File: config.mk
export PLATFORM = ihp-sg13g2
export DESIGN_NAME = qeciphy_faw_inserter
export DESIGN_NICKNAME = d
export VERILOG_FILES = /design/src/rtl/qeciphy_faw_inserter.sv
export SDC_FILE = /design/constraint.sdc
export NUM_CORES = 1
export LEC_CHECK = 0
export BUFFER_PORTS_ARGS = -buffer_cell sg13g2_buf_2
export CAP_MARGIN = 40
export CORE_MARGIN = 20
export CORE_UTILIZATION = 49
export DETAILED_ROUTE_END_ITERATION = 8
export GPL_TIMING_DRIVEN = 0
export PLACE_DENSITY = 0.94
export SYNTH_ARGS = -nofsm -noshare
export SYNTH_HDL_FRONTEND = slang
export SYNTH_SLANG_ARGS = --single-unit
File: constraint.sdc
create_clock -name clk -period 1.15 [get_ports clk]
set_input_delay 0.1725 -clock clk [delete_from_list [all_inputs] [get_ports clk]]
set_output_delay 0.1725 -clock clk [all_outputs]
set_load 0.05 [all_outputs]
File: src/rtl/qeciphy_faw_inserter.sv
// rtl/qeciphy_faw_inserter.sv - TX framer inserting FAW training bursts, period markers and idle fill
module qeciphy_faw_inserter #(
    parameter int FAW_INTERVAL = 256,
    parameter int ALIGN_WORDS  = 64
) (
    input  logic        clk,
    input  logic        rst_n,
    input  logic        enable_i,
    input  logic [63:0] s_tdata_i,
    input  logic        s_tvalid_i,
    output logic        s_tready_o,
    output logic [63:0] tx_data_o,
    output logic [7:0]  tx_charisk_o,
    output logic        faw_o,
    output logic        aligning_o
);

    localparam int SW = $clog2(FAW_INTERVAL);
    localparam int AW = $clog2(ALIGN_WORDS) + 1;

    localparam logic [SW-1:0] SLOT_LAST  = SW'(FAW_INTERVAL - 1);
    localparam logic [SW-1:0] SLOT_ONE   = SW'(1);
    localparam logic [AW-1:0] ALIGN_LAST = AW'(ALIGN_WORDS - 1);
    localparam logic [AW-1:0] ALIGN_ONE  = AW'(1);

    // Byte comma in lane 0, word comma in lane 4; K flags mark exactly those two bytes.
    localparam logic [63:0] FAW_WORD = 64'h0000_00CB_0000_00BC;
    localparam logic [7:0]  FAW_K    = 8'h11;

    typedef enum logic [1:0] {
        IDLE  = 2'd0,
        ALIGN = 2'd1,
        DATA  = 2'd2
    } state_t;

    state_t        state, state_nx;
    logic [SW-1:0] slot_cnt, slot_nx;
    logic [AW-1:0] align_cnt, align_nx;
    logic [63:0]   data_nx;
    logic [7:0]    k_nx;
    logic          faw_nx;
    logic          aligning_nx;

    // Slot 0 of every period is reserved for the marker FAW, so user words are only taken elsewhere.
    assign s_tready_o = (state == DATA) && (slot_cnt != '0);

    // Next-state and next-output decision; the word loaded at an edge is chosen by the current state.
    always_comb begin
        state_nx    = state;
        slot_nx     = slot_cnt;
        align_nx    = align_cnt;
        data_nx     = '0;
        k_nx        = '0;
        faw_nx      = 1'b0;
        aligning_nx = 1'b0;

        case (state)
            IDLE: begin
                if (enable_i) begin
                    state_nx = ALIGN;
                    align_nx = '0;
                end
            end
            ALIGN: begin
                data_nx     = FAW_WORD;
                k_nx        = FAW_K;
                faw_nx      = 1'b1;
                aligning_nx = 1'b1;
                if (align_cnt == ALIGN_LAST) begin
                    // The last training FAW doubles as slot 0 of the first period.
                    state_nx = DATA;
                    slot_nx  = SLOT_ONE;
                    align_nx = '0;
                end else begin
                    align_nx = align_cnt + ALIGN_ONE;
                end
            end
            DATA: begin
                if (s_tready_o && s_tvalid_i) begin
                    data_nx = s_tdata_i;
                end else begin
                    data_nx = FAW_WORD;
                    k_nx    = FAW_K;
                    faw_nx  = 1'b1;
                end
                slot_nx = (slot_cnt == SLOT_LAST) ? '0 : slot_cnt + SLOT_ONE;
            end
            default: begin
                state_nx = IDLE;
            end
        endcase

        // A word accepted this cycle is still sent; only the sequencing state is dropped.
        if (!enable_i) begin
            state_nx = IDLE;
            slot_nx  = '0;
            align_nx = '0;
        end
    end

    // State, counters and the registered output word.
    always_ff @(posedge clk or negedge rst_n) begin
        if (!rst_n) begin
            state        <= IDLE;
            slot_cnt     <= '0;
            align_cnt    <= '0;
            tx_data_o    <= '0;
            tx_charisk_o <= '0;
            faw_o        <= 1'b0;
            aligning_o   <= 1'b0;
        end else begin
            state        <= state_nx;
            slot_cnt     <= slot_nx;
            align_cnt    <= align_nx;
            tx_data_o    <= data_nx;
            tx_charisk_o <= k_nx;
            faw_o        <= faw_nx;
            aligning_o   <= aligning_nx;
        end
    end

endmodule

File: ihp-sg13g2_excerpts/config.mk
# Excerpt of ihp-sg13g2/config.mk
# The design's config.mk overrides what is set with ?=.
export DONT_USE_CELLS += \
sg13g2_lgcp_1 \
sg13g2_sighold \
sg13g2_slgcp_1 \
sg13g2_dfrbp_2
export IO_PLACER_V ?= Metal2
export IO_PLACER_H ?= Metal3
export CORE_MARGIN ?= 17.5
export PLACE_DENSITY ?= 0.65
export MIN_ROUTING_LAYER    ?= Metal2
export MAX_ROUTING_LAYER    ?= Metal5
File: ihp-sg13g2_excerpts/tech.lef
# Excerpt of ihp-sg13g2/lef/sg13g2_tech.lef
LAYER Metal1
  TYPE ROUTING ;
  DIRECTION HORIZONTAL ;
  PITCH 0.42 ;
  WIDTH 0.16 ;
END Metal1
LAYER Metal2
  TYPE ROUTING ;
  DIRECTION VERTICAL ;
  PITCH 0.48 ;
  WIDTH 0.20 ;
END Metal2
LAYER Metal3
  TYPE ROUTING ;
  DIRECTION HORIZONTAL ;
  PITCH 0.42 ;
  WIDTH 0.20 ;
END Metal3
LAYER Metal4
  TYPE ROUTING ;
  DIRECTION VERTICAL ;
  PITCH 0.48 ;
  WIDTH 0.20 ;
END Metal4
LAYER Metal5
  TYPE ROUTING ;
  DIRECTION HORIZONTAL ;
  PITCH 0.42 ;
  WIDTH 0.20 ;
END Metal5
# Excerpt of ihp-sg13g2/lef/sg13g2_stdcell.lef
SITE CoreSite
  CLASS CORE ;
  SIZE 0.48 BY 3.78 ;
END CoreSite
File: ihp-sg13g2_excerpts/setRC.tcl
# Excerpt of ihp-sg13g2/setRC.tcl
# kohm/um and pF/um, for estimates until the routed wires are extracted.
set_layer_rc -layer Metal2 -resistance 2.53519E-03 -capacitance 1.69121E-04
set_layer_rc -layer Metal3 -resistance 1.54329E-03 -capacitance 1.82832E-04
set_layer_rc -layer Metal4 -resistance 6.31424E-04 -capacitance 1.66454E-04
set_layer_rc -layer Metal5 -resistance 6.84051E-04 -capacitance 8.57431E-05
set_wire_rc -signal -resistance 2.07259E-03 -capacitance 1.73072E-04
set_wire_rc -clock -resistance 2.48603E-03 -capacitance 1.44812E-04
File: ihp-sg13g2_excerpts/cells.lib
/* An excerpt, not the whole library; the values are those that the flow read. Cells: for some kinds
   of gate, the type with the most total area after synthesis of the first run. It also covers part
   of the worst setup path after synthesis of the first run. Some of that path's arcs have their
   delay table, with only the index points near the path's slews and loads. Of an arc's conditions,
   only those that set its delay on the path are kept. Everything else is left out. */
/* ihp-sg13g2/lib/sg13g2_stdcell_typ_1p20V_25C.lib */
library (sg13g2_stdcell_typ_1p20V_25C) {
  delay_model : table_lookup;
  capacitive_load_unit (1,pf);
  leakage_power_unit : "1pW";
  time_unit : "1ns";
  voltage_unit : "1V";
  input_threshold_pct_fall : 50;
  input_threshold_pct_rise : 50;
  nom_temperature : 25;
  nom_voltage : 1.2;
  output_threshold_pct_fall : 50;
  output_threshold_pct_rise : 50;
  slew_lower_threshold_pct_fall : 20;
  slew_lower_threshold_pct_rise : 20;
  slew_upper_threshold_pct_fall : 80;
  slew_upper_threshold_pct_rise : 80;
  operating_conditions (sg13g2_stdcell_typ_1p20V_25C) {
    process : 1;
    temperature : 25;
    voltage : 1.2;
  }
  lu_table_template (TIMING_DELAY_7x7ds1) {
    variable_1 : input_net_transition;
    variable_2 : total_output_net_capacitance;
  }
  cell (sg13g2_a21oi_1) {
    area : 9.072;
    cell_leakage_power : 114.477;
    pin (Y) {
      direction : "output";
      function : "!((A1*A2)+B1)";
    }
    pin (A1) {
      direction : "input";
      capacitance : 0.00301392;
      rise_capacitance : 0.00298592;
      fall_capacitance : 0.00304192;
    }
    pin (A2) {
      direction : "input";
      capacitance : 0.00304949;
      rise_capacitance : 0.00309582;
      fall_capacitance : 0.00300316;
    }
    pin (B1) {
      direction : "input";
      capacitance : 0.00287829;
      rise_capacitance : 0.0029488;
      fall_capacitance : 0.00280779;
    }
  }
  cell (sg13g2_a21oi_2) {
    area : 14.5152;
    pin (Y) {
      direction : "output";
      function : "!((A1*A2)+B1)";
      timing () {
        related_pin : "B1";
        timing_sense : negative_unate;
        timing_type : combinational;
        when : "(A1 * !A2)";
        cell_rise (TIMING_DELAY_7x7ds1) {
          index_1 ("0.0966, 0.174");
          index_2 ("0.0468, 0.078, 0.1296");
          values ( \
            "0.212434, 0.303201, 0.452871", \
            "0.246335, 0.338157, 0.487712" \
          );
        }
      }
    }
    pin (A1) {
      direction : "input";
      capacitance : 0.00581304;
      rise_capacitance : 0.00575811;
      fall_capacitance : 0.00586796;
    }
    pin (A2) {
      direction : "input";
      capacitance : 0.00608028;
      rise_capacitance : 0.00617136;
      fall_capacitance : 0.0059892;
    }
    pin (B1) {
      direction : "input";
      capacitance : 0.00564011;
      rise_capacitance : 0.00578165;
      fall_capacitance : 0.00549856;
    }
  }
  cell (sg13g2_and2_1) {
    area : 9.072;
    cell_leakage_power : 137.61;
    pin (X) {
      direction : "output";
      function : "(A*B)";
      timing () {
        related_pin : "B";
        timing_sense : positive_unate;
        timing_type : combinational;
        cell_rise (TIMING_DELAY_7x7ds1) {
          index_1 ("0.0186, 0.0966, 0.174, 0.3294");
          index_2 ("0.001, 0.0234");
          values ( \
            "0.0708644, 0.139707", \
            "0.101782, 0.171414", \
            "0.12286, 0.19369", \
            "0.153264, 0.226618" \
          );
        }
      }
    }
    pin (A) {
      direction : "input";
      capacitance : 0.00254256;
      rise_capacitance : 0.00254437;
      fall_capacitance : 0.00254074;
    }
    pin (B) {
      direction : "input";
      capacitance : 0.00253612;
      rise_capacitance : 0.0025895;
      fall_capacitance : 0.00248274;
    }
  }
  cell (sg13g2_buf_8) {
    area : 23.5872;
    pin (X) {
      direction : "output";
      function : "A";
      timing () {
        related_pin : "A";
        timing_sense : positive_unate;
        timing_type : combinational;
        cell_rise (TIMING_DELAY_7x7ds1) {
          index_1 ("0.0186, 0.0966");
          index_2 ("0.001, 0.1872");
          values ( \
            "0.0558704, 0.128711", \
            "0.0936785, 0.167695" \
          );
        }
      }
    }
    pin (A) {
      direction : "input";
      capacitance : 0.00856578;
      rise_capacitance : 0.00870885;
      fall_capacitance : 0.00842272;
    }
  }
  cell (sg13g2_dfrbpq_1) {
    area : 48.9888;
    cell_leakage_power : 510.516;
    pin (Q) {
      direction : "output";
      function : "IQ";
      timing () {
        related_pin : "CLK";
        timing_sense : non_unate;
        timing_type : rising_edge;
        cell_fall (TIMING_DELAY_7x7ds1) {
          index_1 ("0.0186, 0.0966");
          index_2 ("0.001, 0.0234, 0.039");
          values ( \
            "0.154285, 0.209118, 0.243731", \
            "0.191894, 0.246853, 0.281603" \
          );
        }
      }
    }
    pin (CLK) {
      direction : "input";
      capacitance : 0.00276968;
      rise_capacitance : 0.00296935;
      fall_capacitance : 0.00253673;
    }
    pin (D) {
      direction : "input";
      capacitance : 0.00141962;
      rise_capacitance : 0.00140953;
      fall_capacitance : 0.00142972;
    }
    pin (RESET_B) {
      direction : "input";
      capacitance : 0.00508666;
      rise_capacitance : 0.00509659;
      fall_capacitance : 0.00507838;
    }
    ff (IQ,IQN) {
      clear : "RESET_B'";
      clocked_on : "CLK";
      next_state : "D";
    }
  }
  cell (sg13g2_nand2b_2) {
    area : 14.5152;
    pin (Y) {
      direction : "output";
      function : "!(!A_N*B)";
      timing () {
        related_pin : "A_N";
        timing_sense : positive_unate;
        timing_type : combinational;
        cell_fall (TIMING_DELAY_7x7ds1) {
          index_1 ("0.0186, 0.0966, 0.174");
          index_2 ("0.001, 0.0468");
          values ( \
            "0.0842136, 0.188233", \
            "0.122387, 0.226631", \
            "0.148539, 0.254066" \
          );
        }
      }
    }
    pin (A_N) {
      direction : "input";
      capacitance : 0.00219968;
      rise_capacitance : 0.00223209;
      fall_capacitance : 0.00216728;
    }
    pin (B) {
      direction : "input";
      capacitance : 0.00561566;
      rise_capacitance : 0.00570838;
      fall_capacitance : 0.00552294;
    }
  }
}
[Yosys cells after proc, flatten, opt, wreduce, memory -nomap -nowiden]
Index checks and enable logic that the tools add are counted.
Storage, ports and cells
  bits of input ports: 68
  register bits after elaboration: 91
Cells by class
  add/sub/neg operators: 2
  equal/unequal tests: 8
  reductions and logical operators: 6
  muxes and demuxes: 17
Operators with widths (number)
  64-bit case mux with 2 select lines: 1
  64-bit two-way mux: 1
  8-bit two-way mux: 3
  8-bit case mux with 2 select lines: 1
  7-bit two-way mux: 2
  7-bit case mux with 2 select lines: 1
  5-bit case mux with 2 select lines: 1
  8-bit by 1-bit adder with 8-bit output, second input constant: 1
  8-bit == test, second input constant: 1
  8-bit nonzero test: 1
  7-bit by 1-bit adder with 7-bit output, second input constant: 1
  7-bit by 6-bit == test with 1-bit output, second input constant: 1
  3-bit by 1-bit inequality test with 1-bit output, second input constant: 2
  2-bit case mux with 3 select lines: 1
  5-bit two-way mux: 1
  2-bit two-way mux: 2
  2-bit AND reduction: 2
  3-bit inequality test, second input constant: 1
  2-bit by 1-bit == test with 1-bit output, second input constant: 1
  2-bit == test, second input constant: 1
  1-bit logical AND: 2
  2-bit zero test: 1
  1-bit two-way mux: 2
  2-bit inequality test, second input constant: 1
  1-bit case mux with 2 select lines: 1

[Longest topological paths before layout]
Gate-level depths: netlist of the first run.
  depth after elaboration: 5
  depth in mapped cells: 7

[Worst setup path before layout of the first run]
Ideal clock, no wire load.
  path kind: register -> register
  from: register state[0]
  to: register tx_data_o[0]
  arrival time: 1027 ps
  slack: 7 ps
  library setup time: 116 ps
  stages on the path, launching flop included: 7
  clock period less this slack: 1143 ps
  cells stage by stage: dfrbpq_1 -> nand2b_2 -> a21oi_2 -> and2_1 -> buf_8 -> buf_8 -> and2_1
On the way
  cells in the longest elaborated chain, start to end: 5
  elaborated cells on any way between the ends: 6
  those cells by class: 2 x eq/ne; 2 x mux; 2 x reduce/logical
RTL lines
  from (decl): RTL line 36  | state_t state, state_nx;
  from (signal assigned): RTL line 112  | state <= state_nx;
  2-bit == test: RTL line 45  | assign s_tready_o = (state == DATA) && (slot_cnt != '0);
  1-bit logical AND: RTL line 45
  net s_tready_o: RTL line 11  | output logic s_tready_o,
  1-bit logical AND: RTL line 79  | if (s_tready_o && s_tvalid_i) begin
  64-bit two-way mux: RTL line 79
  64-bit case mux with 2 select lines: RTL line 57  | case (state)
  net data_nx[0]: RTL line 39  | logic [63:0] data_nx;
  to (signal assigned): RTL line 115  | tx_data_o <= data_nx;
  to (decl): RTL line 12  | output logic [63:0] tx_data_o,
The timed path passes the listed nets, and every way through them passes these cells.
A chain may end at the register's enable or synchronous reset.

[Worst setup path in the final report of the first run]
  from: register state[0]
  to: register slot_cnt[3]
On the way
  cells in the longest elaborated chain, start to end: 3
  elaborated cells on any way between the ends: 7
  those cells by class: 4 x eq/ne; 2 x mux; 1 x reduce/logical
RTL lines
  2-bit == test or 2-bit by 1-bit == test with 1-bit output (tied branches): RTL line 57
  8-bit case mux with 2 select lines (tied with other cells): RTL line 57
  8-bit two-way mux or 2-bit AND reduction (tied branches)
  to (signal assigned): RTL line 113  | slot_cnt <= slot_nx;
  to (decl): RTL line 37  | logic [SW-1:0] slot_cnt, slot_nx;
Several ways; a longest one is shown, not always the timed one.

[Cells and area after synthesis of the first run, for the excerpt's cell types]
Instances and area
  dfrbpq_1: number 83, total area 4066.1 um^2
  and2_1: number 60, total area 544.3 um^2
  a21oi_1: number 19, total area 172.4 um^2
  buf_8: number 7, total area 165.1 um^2
  a21oi_2: number 2, total area 29.0 um^2
  nand2b_2: number 1, total area 14.5 um^2
  types not in the excerpt (20): number 98, total area 832.7 um^2
  all cells: number 270, total area 5824.1 um^2

[Slew, load and delay along the worst setup path after synthesis of the first run]
Ideal clock, no wire load.
Launch
  path kind: register -> register
  clock arrival at the launching flip-flop: 0.0000 ns
Arcs
  dfrbpq_1: arc CLK->Q, transitions rise->fall, input transition 0.0000 ns, load capacitance 0.0225 pF, cell delay 0.1980 ns
  nand2b_2: arc A_N->Y, transitions fall->fall, input transition 0.0762 ns, load capacitance 0.0293 pF, cell delay 0.1768 ns
  a21oi_2: arc B1->Y, transitions fall->rise, input transition 0.0992 ns, load capacitance 0.0526 pF, cell delay 0.2304 ns
  and2_1: arc B->X, transitions rise->rise, input transition 0.2417 ns, load capacitance 0.0114 pF, cell delay 0.1694 ns
  buf_8: arc A->X, transitions rise->rise, input transition 0.0630 ns, load capacitance 0.0565 pF, cell delay 0.0993 ns
  buf_8: arc A->X, transitions rise->rise, input transition 0.0429 ns, load capacitance 0.0259 pF, cell delay 0.0774 ns
  and2_1: arc B->X, transitions rise->rise, input transition 0.0275 ns, load capacitance 0.0014 pF, cell delay 0.0756 ns
At the end point
  arrival time: 1.0270 ns
  data required time: 1.0342 ns
  slack: 0.0072 ns

==> out/qor.yml, run 1 <==
layout:
  fin_util: 0.804
  syn_to_final_growth_pct: 58.4
  drive_gt1_frac: 0.383
  stdcell_area_mm2: 0.00923
  nets: 595
  antenna_cells: 0
floorplan:
  floorplan.initialDensity: 0.507
  n_tap_cell: 0
  die_h_um: 149
  core.rowCount: 28
  design.portCount: 143
  die_w_um: 149
  core_mm2: 0.0115
  die-area_mm2: 0.0222
logic_synthesis:
  syn_area_per_cell_um2: 21.6
  yosys-top-cells-count: "83 x dfrbpq_1, 60 x and2_1, 19 x a21oi_1, 19 x inv_1, 13 x o21ai_1"
  synth_top_area_cell: "dfrbpq_1"
  ys_ff_latch: 83
  ys_types: 26
  synth.area.top_cells: "dfrbpq_1 70%, and2_1 9.3%, a21oi_1 3.0%"
  synth_top_flop_cell: "dfrbpq_1"
  ys_seq_area_frac: 0.698
  syn_inst: 270
  yosys.cell_count.top_type: "dfrbpq_1"
  synth.yosys.warnings: 1
  synth_top_cell_area_share: 0.698
  netlist_area_mm2: 0.00582
sta:
  final.setup_skew_ns: 0.0138
  maxSlewViolCount: 0
  min_period_ns: 1.22
  finalSetupViolCount: 45
  fin_crit_sh: 1.06
  holdWs_ns: 0.0128
  fin_ws_ns: -0.0737
  tightestPinTransition_ns: 0.358
  fanout_violations: 1
  rsz0062_at_grt: "yes"
  hold_violations: 0
  max_freq_mhz: 817
  maxSlewHeadroom: 0.857
run_status:
  violations: "max-fanout violations, negative setup slack"
  status: "finished with violations"
drt:
  antenna_left: 0
  metal3_length_um: 11200
  drt-initial-drc-count: 522
  dr.pass1.iters: 5
  wl_metal2_um: 11000
  vias: 3844
  viasPerCell: 7.14
  wl_um: 26200
  metal4_wirelength_um: 3890
  drc: 0
  routedWlPerCell_um: 48.7
run:
  maxCapViolCount: 0
grt:
  antenna_found_initial: 0
  grt_pass1_vias: 3461
  overflow: 0
  grt_max_degree: 17
  grt_first_pass_wirelength_um: 31500
  grtUsageTotal: 0.137
setup_path:
  crit_path_top_delay_cell: "dfrbpq_2"
  rrSetupSlack_ns: -0.07
  cp_slowest_stage_delay_ns: 0.19
  critPathKind: "flip-flop to flip-flop"
  start_kind: "flip-flop"
  worst-path-max-fanout: 8
  endpoint_kind: "flip-flop"
  cp.arrival_ns: 1.44
  path_delay_family: "simple AND/OR/NAND/NOR gates"
  rr_worst_depth: 8
  crit_chain: "buf_1 -> buf_4 -> nor2b_2 -> buf_2 -> buf_8 -> nand4_1 -> or2_1 -> a21oi_2"
  crit_buf_inv: 4
  crit_required_ns: 1.37
  worst-path-stages: 8
power:
  vdd_drop_max_v: 0.00685
  p_leak_nw: 254
  p_per_area_mw_per_mm2: 694
clocking:
  cts_root_buf: "buf_4"
  cts.sinks: 83
  path_clk_slew_ns: 0.04
  cts_buffer_depth: 2
  cts_tree: "done"
  cts_buffers: 17
  clk_latency_ns: 0.35
  ctsHtreeMaxLevel: 4
placement:
  placedInstanceArea_mm2: 0.00728
  place.gp.congestion: 0.547
  place_ws_ns: -0.540
  port_buffers: 135
  hpwlAfterDp_um: 11800
min_path:
  min_path_type: "input pin to flip-flop"
  holdPathStages: 2
[layout make-up]
type	instances	area [µm²]
multi-input combinational	146	1480
buffer	19	354
clock inverter	13	70.8
sequential	83	4080
tie	6	43.5
inverter	19	103
clock buffer	17	392
timing repair buffer	235	2700
fill	339	2250
[logic make-up after synthesis]
group / Yosys count / share of synthesized area
buf+inv: 40 / 0.0642
compound gates: 38 / 0.0635
other cells: 1 / 0.00125
mux: 2 / 0.00623
xor+xnor: 1 / 0.00249
flops: 83 / 0.698
simple gates: 105 / 0.164
[cells in the final DEF, fill, tap and decap left out, types with 9 or more instances in the layout]
cell / count
a21oi_1: 9
a21oi_2: 12
and2_1: 59
buf_1: 49
buf_16: 11
buf_2: 137
buf_8: 21
dfrbpq_1: 74
dfrbpq_2: 9
dlygate4sd3_1: 47
inv_1: 32
nor3_1: 9
o21ai_1: 13
[worst reg2reg max path, stage by stage (launching register included)]
cell	delay [ns]
dfrbpq_2	0.19
buf_1	0.07
buf_4	0.10
nor2b_2	0.07
buf_2	0.11
buf_8	0.09
nand4_1	0.19
or2_1	0.18
a21oi_2	0.10
[metrics by stage]
| step | power [mW] | instances | setup TNS (ns) |
|---|---|---|---|
| floorplan | 4.05 | 275 | 0 |
| global placement | 4.18 | 410 | -15.89 |
| detailed placement | 4.20 | 437 | -25.38 |
| CTS | 6.16 | 523 | 0 |
| global route | 6.47 | 538 | -2.81 |
| finish | 6.41 | 538 | -1.40 |
[timing repair]
action,4_1_cts,5_1_grt
hold buffers,42,5
pin swaps,10,37
resized for setup,33,44
setup endpoints to repair,65,62
endpoints found under the hold margin,42,5
setup buffers,15,12
[where the power goes]
part           internal (mW)  switching (mW)
Combinational          0.183           0.225
Sequential              3.91          0.0143
Clock                   1.09           0.991
Total                   5.18            1.23
[registers in the layout, summed over array words and instances (netlist names)]
name          cells
aligning_o        1
slot_cnt          8
tx_data_o        64
state             2
align_cnt         7
tx_charisk_o      1
[per-layer routing]
metal	vias to the layer above	track usage	part of all wire
Metal1	1460	-	-
Metal2	1895	0.328	0.42
Metal3	467	0.203	0.43
Metal4	22	0.0387	0.15
Metal5	-	0	0.0060
[final timing paths]
path / endpoint / from
max in group asynchronous: tx_data_o[19] / rst_n
setup reg to reg: slot_cnt[3] / state[0]
setup / recovery: slot_cnt[3] / state[0]
hold reg to reg: align_cnt[6] / align_cnt[6]
hold / removal: tx_data_o[27] / s_tdata_i[27]
min in group asynchronous: state[1] / rst_n
No activity file was read; power rests on OpenSTA's default activity.
==> run 2, diff against run 1 <==
--- a/config.mk
+++ b/config.mk
@@ -12,6 +12,7 @@
 export DETAILED_ROUTE_END_ITERATION = 8
 export GPL_TIMING_DRIVEN = 0
 export PLACE_DENSITY = 0.94
+export SETUP_SLACK_MARGIN = 0.1
 export SYNTH_ARGS = -nofsm -noshare
 export SYNTH_HDL_FRONTEND = slang
 export SYNTH_SLANG_ARGS = --single-unit
==> out/qor.yml, run 2 (same netlist as run 1, synthesis figures left out) <==
placement:
  hpwlAfterDp_um: 10500  # was 11800 µm
  port_buffers: 135  # unchanged
  place_ws_ns: -0.475  # was -0.540 ns
  dp_cells: 438  # was 437
  placedInstanceArea_mm2: 0.00729  # was 0.00728 mm²
  place.gp.congestion: 0.551  # was 0.547
floorplan:
  design.portCount: 143  # unchanged
  core.rowCount: 28  # unchanged
  die_h_um: 149  # unchanged
  die-area_mm2: 0.0222  # unchanged
  n_tap_cell: 0  # unchanged
  die_w_um: 149  # unchanged
  floorplan.initialDensity: 0.507  # unchanged
  core_mm2: 0.0115  # unchanged
drt:
  antenna_left: 0  # unchanged
  drt-initial-drc-count: 475  # was 522
  viasPerCell: 6.46  # was 7.14
  routedWlPerCell_um: 38.9  # was 48.7 µm
  drc: 0  # unchanged
  dr.pass1.iters: 4  # was 5
  wl_um: 21600  # was 26200 µm
  vias: 3579  # was 3844
setup_path:
  start_kind: "flip-flop"  # unchanged
  path_delay_family: "flip-flops"  # was simple AND/OR/NAND/NOR gates
  timing.rr.start: "state[1]"  # was state[0]
  crit_path_top_delay_cell: "dfrbpq_1"  # was dfrbpq_2
  cp.arrival_ns: 0.99  # was 1.44 ns
  crit_buf_inv: 2  # was 4
  endpoint_kind: "output port"  # was flip-flop
  crit_chain: "nor4_2 -> a21oi_2 -> buf_4 -> buf_8"  # was buf_1 -> buf_4 -> nor2b_2 -> buf_2 -> buf_8 -> nand4_1 -> or2_1 -> a21oi_2
  cp_slowest_stage_delay_ns: 0.20  # was 0.19 ns
  critPathLaunch: "slot_cnt[7]"  # was state[0]
  critPathKind: "flip-flop to output port"  # was flip-flop to flip-flop
  worst-path-max-fanout: 3  # was 8
  crit_required_ns: 0.98  # was 1.37 ns
power:
  p_leak_nw: 239  # was 254 nW
  p_sw_mw: 1.11  # was 1.23 mW
  p_per_area_mw_per_mm2: 663  # was 694 mW/mm²
  seqPwrFrac: 0.620  # was 0.612
  p_int_mw: 5.22  # was 5.18 mW
  swShare: 0.176  # was 0.192
  pwr-share-clk: 0.315  # was 0.324
  pwr-share-comb: 0.065  # was 0.064
  vdd_drop_max_v: 0.00598  # was 0.00685 V
sta:
  tns_ns: -0.0273  # was -1.40 ns
  final.setup_skew_ns: 0.00721  # was 0.0138 ns
  max_freq_mhz: 857  # was 817 MHz
  fin_crit_sh: 1.01  # was 1.06
  fin_ws_ns: -0.0170  # was -0.0737 ns
  min_period_ns: 1.17  # was 1.22 ns
  maxSlewViolCount: 0  # unchanged
  rsz0062_at_grt: "yes"  # unchanged
  fanout_violations: 1  # unchanged
  hold_violations: 0  # unchanged
  tightestPinTransition_ns: 0.293  # was 0.358 ns
  holdWs_ns: 0.0211  # was 0.0128 ns
  finalSetupViolCount: 2  # was 45
  maxSlewHeadroom: 0.883  # was 0.857
layout:
  syn_to_final_growth_pct: 63.9  # was 58.4%
  antenna_cells: 0  # unchanged
  drive_gt1_frac: 0.388  # was 0.383
  largest_registers: "tx_data_o (64), slot_cnt (8), align_cnt (7)"  # unchanged
  regMostFlops: "tx_data_o"  # unchanged
  nets: 609  # was 595
  largest_reg_flops: 64  # unchanged
  final_cells: 554  # was 538
  final_common_cell: "buf_2"  # unchanged
  final_cell_mix: "141 x buf_2, 71 x dfrbpq_1, 59 x and2_1, 57 x dlygate4sd3_1, 48 x buf_1"  # was 137 x buf_2, 74 x dfrbpq_1, 59 x and2_1, 49 x buf_1, 47 x dlygate4sd3_1
  stdcell_area_mm2: 0.00954  # was 0.00923 mm²
clocking:
  cts_tree: "done"  # unchanged
  cts_buffer_depth: 2  # unchanged
  cts_root_buf: "buf_4"  # unchanged
  clk_latency_ns: 0.34  # was 0.35 ns
  ctsHtreeMaxLevel: 4  # unchanged
  path_clk_slew_ns: 0.04  # about the same
  cts.sinks: 83  # unchanged
  cts_buffers: 17  # unchanged
grt:
  grt_pass1_vias: 3058  # was 3461
  grtUsageTotal: 0.109  # was 0.137
  grt_max_degree: 17  # unchanged
  overflow: 0  # unchanged
  grt_first_pass_wirelength_um: 25500  # was 31500 µm
  antenna_found_initial: 0  # unchanged
run_status:
  status: "finished with violations"  # unchanged
  violations: "max-fanout violations, negative setup slack"  # unchanged
min_path:
  min_path_type: "input pin to flip-flop"  # unchanged
  holdCritStartpoint: "s_tdata_i[4]"  # was s_tdata_i[27]
run:
  maxCapViolCount: 0  # unchanged
run 2: cell count changes in the layout (fill, tap and decap cells not counted):
cell	before	now
dlygate4sd3_1	47	57
buf_8	21	26
buf_2	137	141
buf_4	6	3
dfrbpq_1	74	71
dfrbpq_2	9	12
buf_1	49	48
buf_16	11	12
or3_1	1	2
or3_2	1	0
run 2: path summary, 6_finish.rpt:
| path | to | slack (ns) | cells after the start |
|---|---|---|---|
| min in group asynchronous | tx_charisk_o[0] | 0.45 | 3 |
| max in group asynchronous | tx_data_o[1] | 0.20 | 5 |
| worst max-delay path | s_tready_o | -0.02 | 4 |
| worst min register to register | slot_cnt[7] | 0.33 | 2 |
| worst max register to register | align_cnt[4] | -0.01 | 7 |
| worst min-delay path | tx_data_o[4] | 0.02 | 3 |
run 2: timing repair:
item                                    4_1_cts  5_1_grt
pin swaps                                    20       51
cloned                                        0        0
hold buffers                                 57        0
gates resized for setup                      48       38
endpoints found under the hold margin        57        0
endpoints found under the setup margin       70       72
setup buffers                                 9       18
run 2: stage by stage:
stage	power, mW	util
3_3_place_gp	4.18	0.617
2_1_floorplan	4.05	-
6_report	6.33	0.831
4_1_cts	6.18	0.793
3_5_place_dp	4.20	0.635
5_1_grt	6.47	0.831
run 2: tightest hold or removal path: cells and delay by family:
kind	cells	cell delay [ns]
buffers and inverters	2	0.10
AO/OA/AOI/OAI	1	0.06
run 2: power groups by stage:
stage	Clock [mW]	Combinational (mW)	Sequential (mW)
2_1_floorplan	0	0.0533	4.00
3_3_place_gp	0	0.218	3.96
3_5_place_dp	0	0.240	3.96
4_1_cts	1.90	0.368	3.92
5_1_grt	2.12	0.428	3.92
6_report	1.99	0.410	3.92
run 2: final cells by class:
class                           instances  area (µm²)
Clock buffer                           19         406
Multi-Input combinational cell        146        1480
Inverter                               19         103
Buffer                                 21         397
Sequential cell                        83        4090
Clock inverter                         13        70.8
Tie cell                                6        43.5
Fill cell                             342        1940
Timing Repair Buffer                  247        2960
run 2: per-layer routing:
metal	vias to the layer above	track usage	wire (µm)
Metal1	1490	-	-
Metal2	1784	0.311	11100
Metal3	293	0.142	8070
Metal4	12	0.00676	2260
Metal5	-	0	94
